File: config.mk
export PLATFORM = ihp-sg13g2
export DESIGN_NAME = mdio_master_gen
export DESIGN_NICKNAME = d
export VERILOG_FILES = /design/src/rtl/mdio_master_gen.sv
export SDC_FILE = /design/constraint.sdc
export NUM_CORES = 1
export LEC_CHECK = 0
export BUFFER_PORTS_ARGS = -buffer_cell sg13g2_buf_2
export CAP_MARGIN = 30
export CORE_MARGIN = 20
export CORE_UTILIZATION = 55
export DETAILED_ROUTE_END_ITERATION = 10
export GPL_TIMING_DRIVEN = 0
export PLACE_DENSITY = 0.79
export SLEW_MARGIN = 40
export SYNTH_ARGS = -nofsm -noshare
export SYNTH_HDL_FRONTEND = slang
export SYNTH_SLANG_ARGS = --single-unit
File: constraint.sdc
create_clock -name clk -period 1.8 [get_ports clk]
set_clock_uncertainty 0.2 [all_clocks]
set_input_delay 0.36 -clock clk [delete_from_list [all_inputs] [get_ports clk]]
set_output_delay 0.36 -clock clk [all_outputs]
set_load 0.02 [all_outputs]
File: src/rtl/mdio_master_gen.sv
`default_nettype none
// ============================================================================
//  Module   : mdio_master_gen
//  Brief    : MDIO (Cl.22/Cl.45) management master. Generates MDC from clk,
//             serialises an optional preamble plus a 32-bit frame MSB-first,
//             releases the bus from TA onwards on reads and captures the
//             PHY response and TA check bit.
//  Revision : 1.0 - initial release
// ============================================================================
module mdio_master_gen #(
    parameter int CLK_DIV = 4,   // clk cycles per MDC period (even, >= 2)
    parameter int PRE_LEN = 32,  // preamble ones before ST, 0 = suppressed
    parameter int CNT_W   = 8    // bit counter width, 2^CNT_W > PRE_LEN+32
) (
    input  logic        clk,
    input  logic        reset,
    input  logic        mdio_start,
    input  logic [31:0] t_data,
    input  logic        mdio_in,
    output logic        mdc,
    output logic        mdio_out,
    output logic        mdio_oe,
    output logic        busy,
    output logic        mdio_done,
    output logic        data_rdy,
    output logic [15:0] rd_data,
    output logic        ta_err
);

    localparam int               DIV_W    = $clog2(CLK_DIV);
    localparam logic [DIV_W-1:0] DIV_LAST = DIV_W'(CLK_DIV - 1);
    localparam logic [DIV_W-1:0] DIV_HALF = DIV_W'(CLK_DIV / 2);
    // Phase on which the edge that raises mdc occurs (sampling edge)
    localparam logic [DIV_W-1:0] DIV_SAMP = DIV_W'(CLK_DIV / 2 - 1);
    localparam logic [CNT_W-1:0] PRE_LAST = (PRE_LEN == 0) ? '0 : CNT_W'(PRE_LEN - 1);
    localparam logic [CNT_W-1:0] FRM_LAST = CNT_W'(31);
    localparam logic [CNT_W-1:0] TA_BIT1  = CNT_W'(14);
    localparam logic [CNT_W-1:0] TA_BIT2  = CNT_W'(15);
    localparam logic [CNT_W-1:0] DAT_BIT0 = CNT_W'(16);

    typedef enum logic [1:0] {
        S_IDLE  = 2'd0,
        S_PRE   = 2'd1,
        S_FRAME = 2'd2,
        S_DONE  = 2'd3
    } state_t;

    state_t           state;
    state_t           state_nxt;
    logic [DIV_W-1:0] div_cnt;
    logic [CNT_W-1:0] bit_cnt;
    logic [31:0]      frame;
    logic             is_rd;
    logic [15:0]      shift;
    logic             ta_cand;
    logic             bit_end;
    logic             samp_edge;

    assign bit_end   = (div_cnt == DIV_LAST);
    assign samp_edge = (div_cnt == DIV_SAMP);

    // State register
    always_ff @(posedge clk) begin
        if (reset) begin
            state <= S_IDLE;
        end else begin
            state <= state_nxt;
        end
    end

    // Next-state decode and pad/status outputs derived from the current state
    always_comb begin
        state_nxt = state;
        mdc       = 1'b0;
        mdio_out  = 1'b1;
        mdio_oe   = 1'b0;
        busy      = 1'b0;
        mdio_done = 1'b0;
        data_rdy  = 1'b0;
        case (state)
            S_IDLE: begin
                if (mdio_start) begin
                    state_nxt = (PRE_LEN == 0) ? S_FRAME : S_PRE;
                end
            end
            S_PRE: begin
                busy    = 1'b1;
                mdio_oe = 1'b1;
                mdc     = (div_cnt >= DIV_HALF);
                if (bit_end && (bit_cnt == PRE_LAST)) begin
                    state_nxt = S_FRAME;
                end
            end
            S_FRAME: begin
                busy     = 1'b1;
                mdc      = (div_cnt >= DIV_HALF);
                // Bit index counts up from the MSB, so ~bit_cnt selects 31-bit_cnt
                mdio_out = frame[~bit_cnt[4:0]];
                // Reads hand the bus to the PHY from the first TA bit onwards
                mdio_oe  = !(is_rd && (bit_cnt >= TA_BIT1));
                if (bit_end && (bit_cnt == FRM_LAST)) begin
                    state_nxt = S_DONE;
                end
            end
            S_DONE: begin
                mdio_done = 1'b1;
                data_rdy  = is_rd;
                state_nxt = S_IDLE;
            end
            default: begin
                state_nxt = S_IDLE;
            end
        endcase
    end

    // Frame latch, MDC phase / bit counters, read capture and result registers
    always_ff @(posedge clk) begin
        if (reset) begin
            div_cnt <= '0;
            bit_cnt <= '0;
            frame   <= '0;
            is_rd   <= 1'b0;
            shift   <= '0;
            ta_cand <= 1'b0;
            rd_data <= '0;
            ta_err  <= 1'b0;
        end else begin
            case (state)
                S_IDLE: begin
                    if (mdio_start) begin
                        frame   <= t_data;
                        is_rd   <= t_data[29];
                        ta_err  <= 1'b0;
                        div_cnt <= '0;
                        bit_cnt <= '0;
                    end
                end
                S_PRE, S_FRAME: begin
                    div_cnt <= bit_end ? '0 : div_cnt + 1'b1;
                    if (bit_end) begin
                        // Counter restarts at each phase change (PRE->FRAME, FRAME->DONE)
                        bit_cnt <= (state_nxt != state) ? '0 : bit_cnt + 1'b1;
                    end
                    if ((state == S_FRAME) && is_rd && samp_edge) begin
                        if (bit_cnt == TA_BIT2) begin
                            ta_cand <= mdio_in;
                        end else if (bit_cnt >= DAT_BIT0) begin
                            shift <= {shift[14:0], mdio_in};
                        end
                    end
                    // Results become visible together with the done pulse
                    if ((state == S_FRAME) && (state_nxt == S_DONE) && is_rd) begin
                        rd_data <= shift;
                        ta_err  <= ta_cand;
                    end
                end
                default: begin
                end
            endcase
        end
    end

endmodule
`default_nettype wire

==> results of run 1 <==
==> power groups by stage <==
stage	logic, mW	registers [mW]	clock network, mW
after CTS	0.231	2.42	1.14
after global routing	0.276	2.42	1.20
final	0.254	2.42	1.13
after detailed placement	0.200	2.44	0
after floorplan	0.132	2.43	0
after global placement	0.187	2.44	0
==> Yosys cell counts, types with 5 or more instances <==
master,instances,area [sq um]
mux2_1,6,109
nand2_1,125,907
dfrbpq_1,78,3820
inv_1,6,32.7
buf_1,20,145
xnor2_1,7,102
a21oi_1,60,544
nor2b_1,5,45.4
nor3_1,8,72.6
o21ai_1,9,81.6
a21oi_2,10,145
and2_1,6,54.4
nand2b_1,8,72.6
mux4_1,5,191
nor2_1,12,87.1
nand2_2,10,109
==> cells by family (layout without fill, tap and decap cells) <==
family	count (synthesis)	in the layout	share of synthesized area
AOI/OAI and AO/OA	84	84	0.120
muxes	11	11	0.0433
buffers and inverters	32	183	0.0433
DFF	78	78	0.552
and+or+nand+nor	192	192	0.222
xor gates and xnor gates	9	9	0.0189
other	1	78	0.00105
==> area by class of cell <==
type	count	area, sq um
Multi-Input combinational cell	296	2820
Fill cell	454	2490
Timing Repair Buffer	132	1400
Clock inverter	2	10.9
Tie cell	78	566
Sequential cell	78	3820
Buffer	26	299
Clock buffer	17	392
Inverter	6	34.5
==> final timing paths <==
kind / startpoint / endpoint / cells after the start / slack, ps
setup / recovery: bit_cnt[2] / mdio_out / 8 / -230
hold / removal: t_data[2] / frame[2] / 3 / 6
setup reg to reg: bit_cnt[1] / ta_cand / 13 / 10
hold reg to reg: frame[17] / frame[17] / 2 / 100
==> through the flow <==
stage / std cells / TNS, ps
finish: 635 / -230
global route: 635 / -530
CTS: 613 / -248
detailed placement: 563 / -930
global placement: 541 / -46.5
floorplan: 484 / 0
==> flip-flops by register name, indices dropped and copies added, names as in the netlist <==
signal	count
div_cnt	2
shift	16
ta_err	1
frame	32
ta_cand	1
rd_data	16
state	2
bit_cnt	8
==> cell usage in the layout, fill, tap and decap left out, types with 7 or more instances in the layout <==
master / n
nor3_1: 8
buf_2: 59
dfrbpq_1: 76
nand2_1: 123
dlygate4sd3_1: 26
nand2b_1: 7
xnor2_1: 7
buf_8: 20
buf_1: 62
tiehi: 78
a21oi_1: 60
nand2_2: 12
inv_1: 7
o21ai_1: 9
nor2_1: 12
a21oi_2: 10
==> layer usage <==
| layer | vias up | GRT usage | routed length (microns) |
|---|---|---|---|
| Metal4 | 0 | 0 | 409 |
| Metal5 | - | 0 | 0 |
| Metal2 | 1540 | 0.222 | 7920 |
| Metal1 | 1797 | - | - |
| Metal3 | 90 | 0.127 | 6090 |
==> timing repair <==
item	4_1_cts	5_1_grt
gates cloned	0	0
endpoints found under the hold margin	21	5
pin swaps	2	4
setup buffers	10	17
gates resized for setup	12	11
endpoints found under the setup margin	10	23
hold buffers	21	5
==> critical path: cells and delay by family (launching register included) <==
family,cells,cell delay [ps]
buffers and inverters,3,280
flip-flops,1,200
AO/OA/AOI/OAI,2,200
AND/OR/NAND/NOR,1,120
multiplexers,2,340
==> reports/metrics.cfg, run 1 <==
[route]
detail-route-antenna-nets=0
drt_iter0_markers=189
wl_per_cell_microns=22.7
viasPerCell=5.40
wl_mm=14.4
vias=3427
post-route-drc-count=0
firstDrtPassIters=4

[clock_network]
path_clk_slew_ps=30
clock-sinks=78
h-tree-depth=4
cts-root-buf=buf_4
cts_buffers=17
worstSkewPairLatency_ps=330
tritoncts=done
clockBufferDepth=2

[floorplanning]
dieArea_sq_um=23200
fp-row-count=28
die_h_microns=152
start_util=0.585
core_area_sq_um=11800
die-width_microns=152
tap_cells=0
ios=59

[setup_path]
cp-end-kind=output port
worst_ep_arrival_time_ps=1470
worstSetupStartpointType=flip-flop
slowest_stage=dfrbpq_2
required_ps=1240
crit_chain=buf_8, buf_16, mux2_1, mux4_1, o21ai_1, a21o_1, nand4_1, buf_2
critical_path.max_fanout=6
cpPeakStageDelay_ps=200
critical_path_class=flip-flop to output port

[place]
dpl_cell_area_sq_um=8160
io_buffer_count=57
hpwl_mm=10.3
place_ws_ps=-129
gp_congestion=0.541

[power_and_ir_drop]
vdd_drop_max_uv=6400
powerDensity_nw_per_um2=406
fin_total_pwr_mw=3.80
switching_share=0.157
clock_power_share=0.297
power_frac_seq=0.636
p_comb_frac=0.067
p_leak_nw=225
internal-power_mw=3.20
switching_power_uw=597

[global_route]
grt_pass1_vias=3455
grt-ovfl-total=0
track_usage=0.0843
antenna_found_initial=0
grt_pass1_wl_mm=22.4
grt_max_degree=17

[timing]
max-slew-margin-rel=0.884
max_freq_mhz=493
rsz0062_at_grt=true
drv_fanout=1
drv_slew=0
fin_crit_ps=2030
hold_ws_ps=6.26
setup_slack_ps=-230
finalSetupViolCount=1
post-route-period-util=1.13
tightest_slew_ps=290
hold_violations=0

[cells_and_area]
finalNetCount=671
stdcell_area_sq_um=9350
area_growth_pct=35.0
insertedDiodeCount=0
final_core_util=0.790
drive_gt1_frac=0.186

[outcome]
violations=fanout limit, setup timing
outcome=finished with violations

[logic_synthesis]
ys_seq_area_frac=0.552
syn_area_sq_um=6920
ys.flop_type=dfrbpq_1
ys_types=32
synth_cells=407
yosysWarningCount=1
ys_seq_elements=78
postSynthAreaPerCell_sq_um=17.0

[hold_path]
min_path_type=primary input to flip-flop

[run]
drv_cap=0

No activity file was read; power rests on OpenSTA's default activity.
==> inputs of run 2 (changes only) <==
==> constraint.sdc (replaced) <==
create_clock -name clk -period 1.8 [get_ports clk]
set_clock_uncertainty 0.2 [all_clocks]
set_input_delay 0.36 -clock clk [delete_from_list [all_inputs] [get_ports clk]]
set_output_delay 0.36 -clock clk [all_outputs]
set_load 0.1 [all_outputs]
==> reports/metrics.cfg, run 2 (synthesized netlist as in run 1, its figures left out) <==
[outcome]
outcome=finished with violations
violations=fanout limit, setup timing

[place]
io_buffer_count=57  ; unchanged
gp_congestion=0.541  ; about the same
hpwl_mm=10.2  ; -1.0%
dpl_cell_area_sq_um=8180  ; +0.33%
place_ws_ps=-202  ; -73.0 ps

[setup_path]
worstSetupStartpointType=flip-flop
cp-end-kind=output port
critical_path.max_fanout=7  ; +1
required_ps=1240  ; about the same
worst_ep_arrival_time_ps=1530  ; +60 ps
critical_path_class=flip-flop to output port

[global_route]
grt_pass1_wl_mm=21.9  ; -2.1%
grt-ovfl-total=0  ; unchanged
antenna_found_initial=0  ; unchanged
grt_max_degree=17  ; unchanged
track_usage=0.0827  ; -0.00158
grt_pass1_vias=3408  ; -1.4%

[hold_path]
min_path_type=primary input to flip-flop

[route]
vias=3341  ; -2.5%
viasPerCell=5.29  ; -2.0%
wl_per_cell_microns=22.3  ; -1.8%
firstDrtPassIters=4  ; unchanged
post-route-drc-count=0  ; unchanged
detail-route-antenna-nets=0  ; unchanged
drt_iter0_markers=145  ; -23%
wl_mm=14.1  ; -2.2%

[clock_network]
h-tree-depth=4  ; unchanged
cts-root-buf=buf_4
clockBufferDepth=2  ; unchanged
cts_buffers=17  ; unchanged
clock-sinks=78  ; unchanged
tritoncts=done
path_clk_slew_ps=30  ; about the same
worstSkewPairLatency_ps=330  ; about the same

[timing]
setup_tns_ps=-289  ; -59.1 ps
drv_slew=0  ; unchanged
drv_fanout=1  ; unchanged
max-slew-margin-rel=0.893  ; +0.00896
rsz0062_at_grt=true
fin_crit_ps=2090  ; +59.1 ps
finalSetupViolCount=1  ; unchanged
max_freq_mhz=479  ; -2.8%
post-route-period-util=1.16  ; +0.0328
hold_ws_ps=11.6  ; +5.31 ps
tightest_slew_ps=268  ; -22.5 ps
setup_slack_ps=-289  ; -59.1 ps
hold_violations=0  ; unchanged

[cells_and_area]
largest_reg_flops=32  ; unchanged
drive_gt1_frac=0.188  ; +0.00246
reg_top3=frame x32, rd_data x16, shift x16
finalNetCount=656  ; -2.2%
area_growth_pct=34.5
top_register=frame
final_common_cell=nand2_1
stdcell_area_sq_um=9310  ; -0.43%
insertedDiodeCount=0  ; unchanged
layout_common_cells=nand2_1 (125), tiehi (78), dfrbpq_1 (74), buf_1 (61), a21oi_1 (60)

[floorplanning]
tap_cells=0  ; unchanged
ios=59  ; unchanged
start_util=0.585  ; unchanged
core_area_sq_um=11800  ; unchanged
dieArea_sq_um=23200  ; unchanged
fp-row-count=28  ; unchanged
die_h_microns=152  ; unchanged
die-width_microns=152  ; unchanged

[power_and_ir_drop]
p_leak_nw=220  ; -2.1%
vdd_drop_max_uv=6830  ; +6.7%
powerDensity_nw_per_um2=418  ; +3.0%

[run]
drv_cap=0  ; unchanged

run 2: cell types whose count changed in the layout (fill, tap and decap cells not counted), moves of 2 or more:
cell and change:
nand2_2 -2, dlygate4sd3_1 -3, dfrbpq_2 +2, nand2_1 +2, dfrbpq_1 -2
run 2: final timing paths:
kind | to | slack [ps] | cells after the start | from
worst min register to register | rd_data[8] | 100 | 2 | rd_data[8]
worst max-delay path | mdio_out | -290 | 8 | bit_cnt[2]
worst min-delay path | frame[4] | 10 | 3 | t_data[4]
worst max register to register | shift[10] | 170 | 7 | state[1]
run 2: critical path: stages, from the launching register on:
cell      delay, ps
dfrbpq_2        190
buf_8            80
buf_16           70
mux2_1          150
mux4_1          200
o21ai_1          90
a21o_1           90
nand4_1         160
buf_8           160
run 2: stage by stage:
stage                     instances  power (mW)  utilization
after global routing            632        4.00        0.786
after CTS                       621        3.89        0.777
after detailed placement        563        2.65        0.691
after floorplan                 484        2.58            -
final                           632        3.89        0.786
after global placement          541        2.64        0.678
run 2: cell type report:
| class | count | area (sq um) |
|---|---|---|
| Multi-Input combinational cell | 296 | 2810 |
| Clock buffer | 29 | 479 |
| Inverter | 6 | 34.5 |
| Tie cell | 78 | 566 |
| Buffer | 26 | 303 |
| Fill cell | 490 | 2530 |
| Timing Repair Buffer | 117 | 1280 |
| Clock inverter | 2 | 10.9 |
| Sequential cell | 78 | 3830 |
run 2: metal layers:
layer   wire length (microns)  share of wire  vias to the layer above  track usage
Metal1                      -              -                     1781            -
Metal2                   7810           0.55                     1494        0.217
Metal3                   5970           0.42                       66        0.125
Metal4                    317          0.022                        0            0
Metal5                      0              0                        -            0
run 2: power by group:
part / total, mW / switching (mW) / internal, mW
clock: 1.22 / 0.470 / 0.748
combinational: 0.260 / 0.134 / 0.126
sequential: 2.42 / 0.0188 / 2.40
run 2: what timing repair did:
item                                    4_1_cts  5_1_grt
gates resized for setup                      18        1
endpoints found under the setup margin       10       19
setup buffers                                 6        9
endpoints found under the hold margin        21        2
hold buffers                                 21        2
pin swaps                                     2        2
==> inputs of run 3 (changes only) <==
BUFFER_PORTS_ARGS = -buffer_cell sg13g2_buf_1   (was -buffer_cell sg13g2_buf_2)
==> reports/metrics.cfg, run 3 (synthesized netlist as in run 1, its figures left out) <==
[route]
viasPerCell=5.29  ; about the same
vias=3321  ; -0.60%
wl_metal4_microns=431  ; +36%
wl_metal2_mm=7.69  ; -1.5%
firstDrtPassIters=4  ; unchanged
detail-route-antenna-nets=0  ; unchanged
drt_iter0_markers=215  ; +48%
wl_metal3_mm=5.97  ; about the same
wl_per_cell_microns=22.4  ; +0.61%
post-route-drc-count=0  ; unchanged
wl_mm=14.1  ; about the same

[setup_path]
cp-end-kind=output port
crit_path_start=bit_cnt[2]
cpPeakStageDelay_ps=190  ; about the same
crit_chain=buf_8, buf_16, buf_1, buf_8, mux4_1, nand2b_1, o21ai_1, a21o_1, nand4_1, buf_8
crit_top_cell=buf_8
path_buf_inv=5  ; +2
path_delay_family=buffers and inverters
reg2regPathDepth=11  ; +4
worst_ep_arrival_time_ps=1590  ; +60 ps
cp_num_cells=10  ; +2
r2r_start=bit_cnt[0]
slowest_stage=dfrbpq_2
regToRegEndpoint=rd_data[2]
worstSetupStartpointType=flip-flop
cp-endpoint=mdio_out
r2r_slack_ps=120  ; -50 ps
critical_path.max_fanout=6  ; -1
required_ps=1240  ; about the same
critical_path_class=flip-flop to output port

[outcome]
outcome=finished with violations
violations=fanout limit, setup timing

[global_route]
grt_pass1_vias=3340  ; -2.0%
antenna_found_initial=0  ; unchanged
track_usage=0.0824  ; -0.000341
grt-ovfl-total=0  ; unchanged
grt_max_degree=17  ; unchanged
grt_pass1_wl_mm=22.0  ; +0.16%

[floorplanning]
core_area_sq_um=11800  ; unchanged
tap_cells=0  ; unchanged
ios=59  ; unchanged
fp-row-count=28  ; unchanged
start_util=0.585  ; unchanged
dieArea_sq_um=23200  ; unchanged
die-width_microns=152  ; unchanged
die_h_microns=152  ; unchanged

[cells_and_area]
final_core_util=0.774  ; -0.0127
area_growth_pct=32.3
drive_gt1_frac=0.115  ; -0.0736
largest_reg_flops=32  ; unchanged
top_register=frame
reg_top3=frame x32, rd_data x16, shift x16
num-fill-cells=482  ; -1.6%
finalNetCount=652  ; -0.61%
layout_common_cells=nand2_1 (123), buf_1 (108), tiehi (78), dfrbpq_1 (74), a21oi_1 (60)
insertedDiodeCount=0  ; unchanged
final_common_cell=nand2_1

[timing]
fin_crit_ps=2150  ; +63.5 ps
setup_tns_ps=-494  ; -206 ps
max-slew-margin-rel=0.826  ; -0.0669
setup_slack_ps=-352  ; -63.5 ps
drv_fanout=1  ; unchanged
max_freq_mhz=465  ; -3.0%
tightest_slew_ps=436  ; +168 ps
hold_violations=0  ; unchanged
post-route-period-util=1.20  ; +0.0353
drv_slew=0  ; unchanged
rsz0062_at_grt=true
finalSetupViolCount=2  ; +1

[clock_network]
cts_buffers=17  ; unchanged
cts-root-buf=buf_4
path_clk_slew_ps=30  ; about the same
clock-sinks=78  ; unchanged
tritoncts=done
h-tree-depth=4  ; unchanged
worstSkewPairLatency_ps=330  ; about the same
clockBufferDepth=2  ; unchanged

[place]
hpwl_mm=10.5  ; +2.4%
io_buffer_count=57  ; unchanged
gp_congestion=0.540  ; -0.18%
place_ws_ps=-315  ; -114 ps

[power_and_ir_drop]
switching_share=0.160  ; +0.000577
switching_power_uw=623  ; about the same
clock_power_share=0.314  ; about the same
power_frac_seq=0.622  ; about the same
internal-power_mw=3.26  ; -0.39%
vdd_drop_max_uv=10500  ; +53%
powerDensity_nw_per_um2=424  ; +1.3%
p_leak_nw=228  ; +3.6%
p_comb_frac=0.064  ; -0.003

[run]
drv_cap=0  ; unchanged

[hold_path]
hold_start=t_data[16]
min_path_type=primary input to flip-flop

[run 3: changes by cell type in the layout (fill, tap and decap cells not counted)]
cell           previous run  this run
buf_16                    3         2
nand2_2                  10        12
buf_8                    21        22
buf_2                    59        10
buf_1                    61       108
nand2_1                 125       123
dlygate4sd3_1            23        21
[run 3: power groups by stage]
stage	clock (mW)	sequential, mW	combinational (mW)
global route	1.30	2.42	0.270
finish	1.22	2.42	0.247
detailed placement	0	2.44	0.206
floorplan	0	2.43	0.142
CTS	1.24	2.42	0.232
global placement	0	2.44	0.189
[run 3: layout make-up]
type	count	area (sq um)	share of cell area
timing repair buffer	113	1130	0.124
multi-input combinational	296	2820	0.308
buffer	26	288	0.0315
clock inverter	2	10.9	0.00119
clock buffer	29	479	0.0523
tie	78	566	0.0618
inverter	6	34.5	0.00376
sequential	78	3830	0.418
[run 3: how the worst min path moves through the flow]
stage,cells past startpoint,to,slack (ps)
floorplan,2,rd_data[15],80
global placement,2,frame[8],90
detailed placement,2,frame[0],90
CTS,3,frame[6],0.1
global route,3,frame[2],6
finish,3,frame[16],8
[run 3: tightest hold or removal path, cell delays in order]
cell     delay [ps]
buf_1            50
nand2_1          40
a21oi_1          50
[run 3: what timing repair did]
action	4_1_cts	5_1_grt
endpoints found under the hold margin	17	4
setup buffers	6	7
gates resized for setup	16	12
hold buffers	17	4
pin swaps	3	2
endpoints found under the setup margin	12	17
[run 3: through the flow]
| stage | power, mW | instances | hold WS (ps) | area (sq um) |
|---|---|---|---|---|
| 3_5_place_dp | 2.65 | 563 | 90.1 | 8080 |
| 4_1_cts | 3.89 | 617 | 0.127 | 8990 |
| 2_1_floorplan | 2.58 | 484 | 75.0 | 7510 |
| 3_3_place_gp | 2.63 | 541 | 85.5 | 7920 |
| 6_report | 3.88 | 628 | 8.31 | 9160 |
| 5_1_grt | 3.98 | 628 | 5.79 | 9160 |
[run 3: metal layers]
| metal | track usage | vias up | share of wire |
|---|---|---|---|
| Metal1 | - | 1769 | - |
| Metal2 | 0.213 | 1474 | 0.55 |
| Metal3 | 0.126 | 78 | 0.42 |
| Metal4 | 0.00118 | 0 | 0.031 |
| Metal5 | 0 | - | 0 |
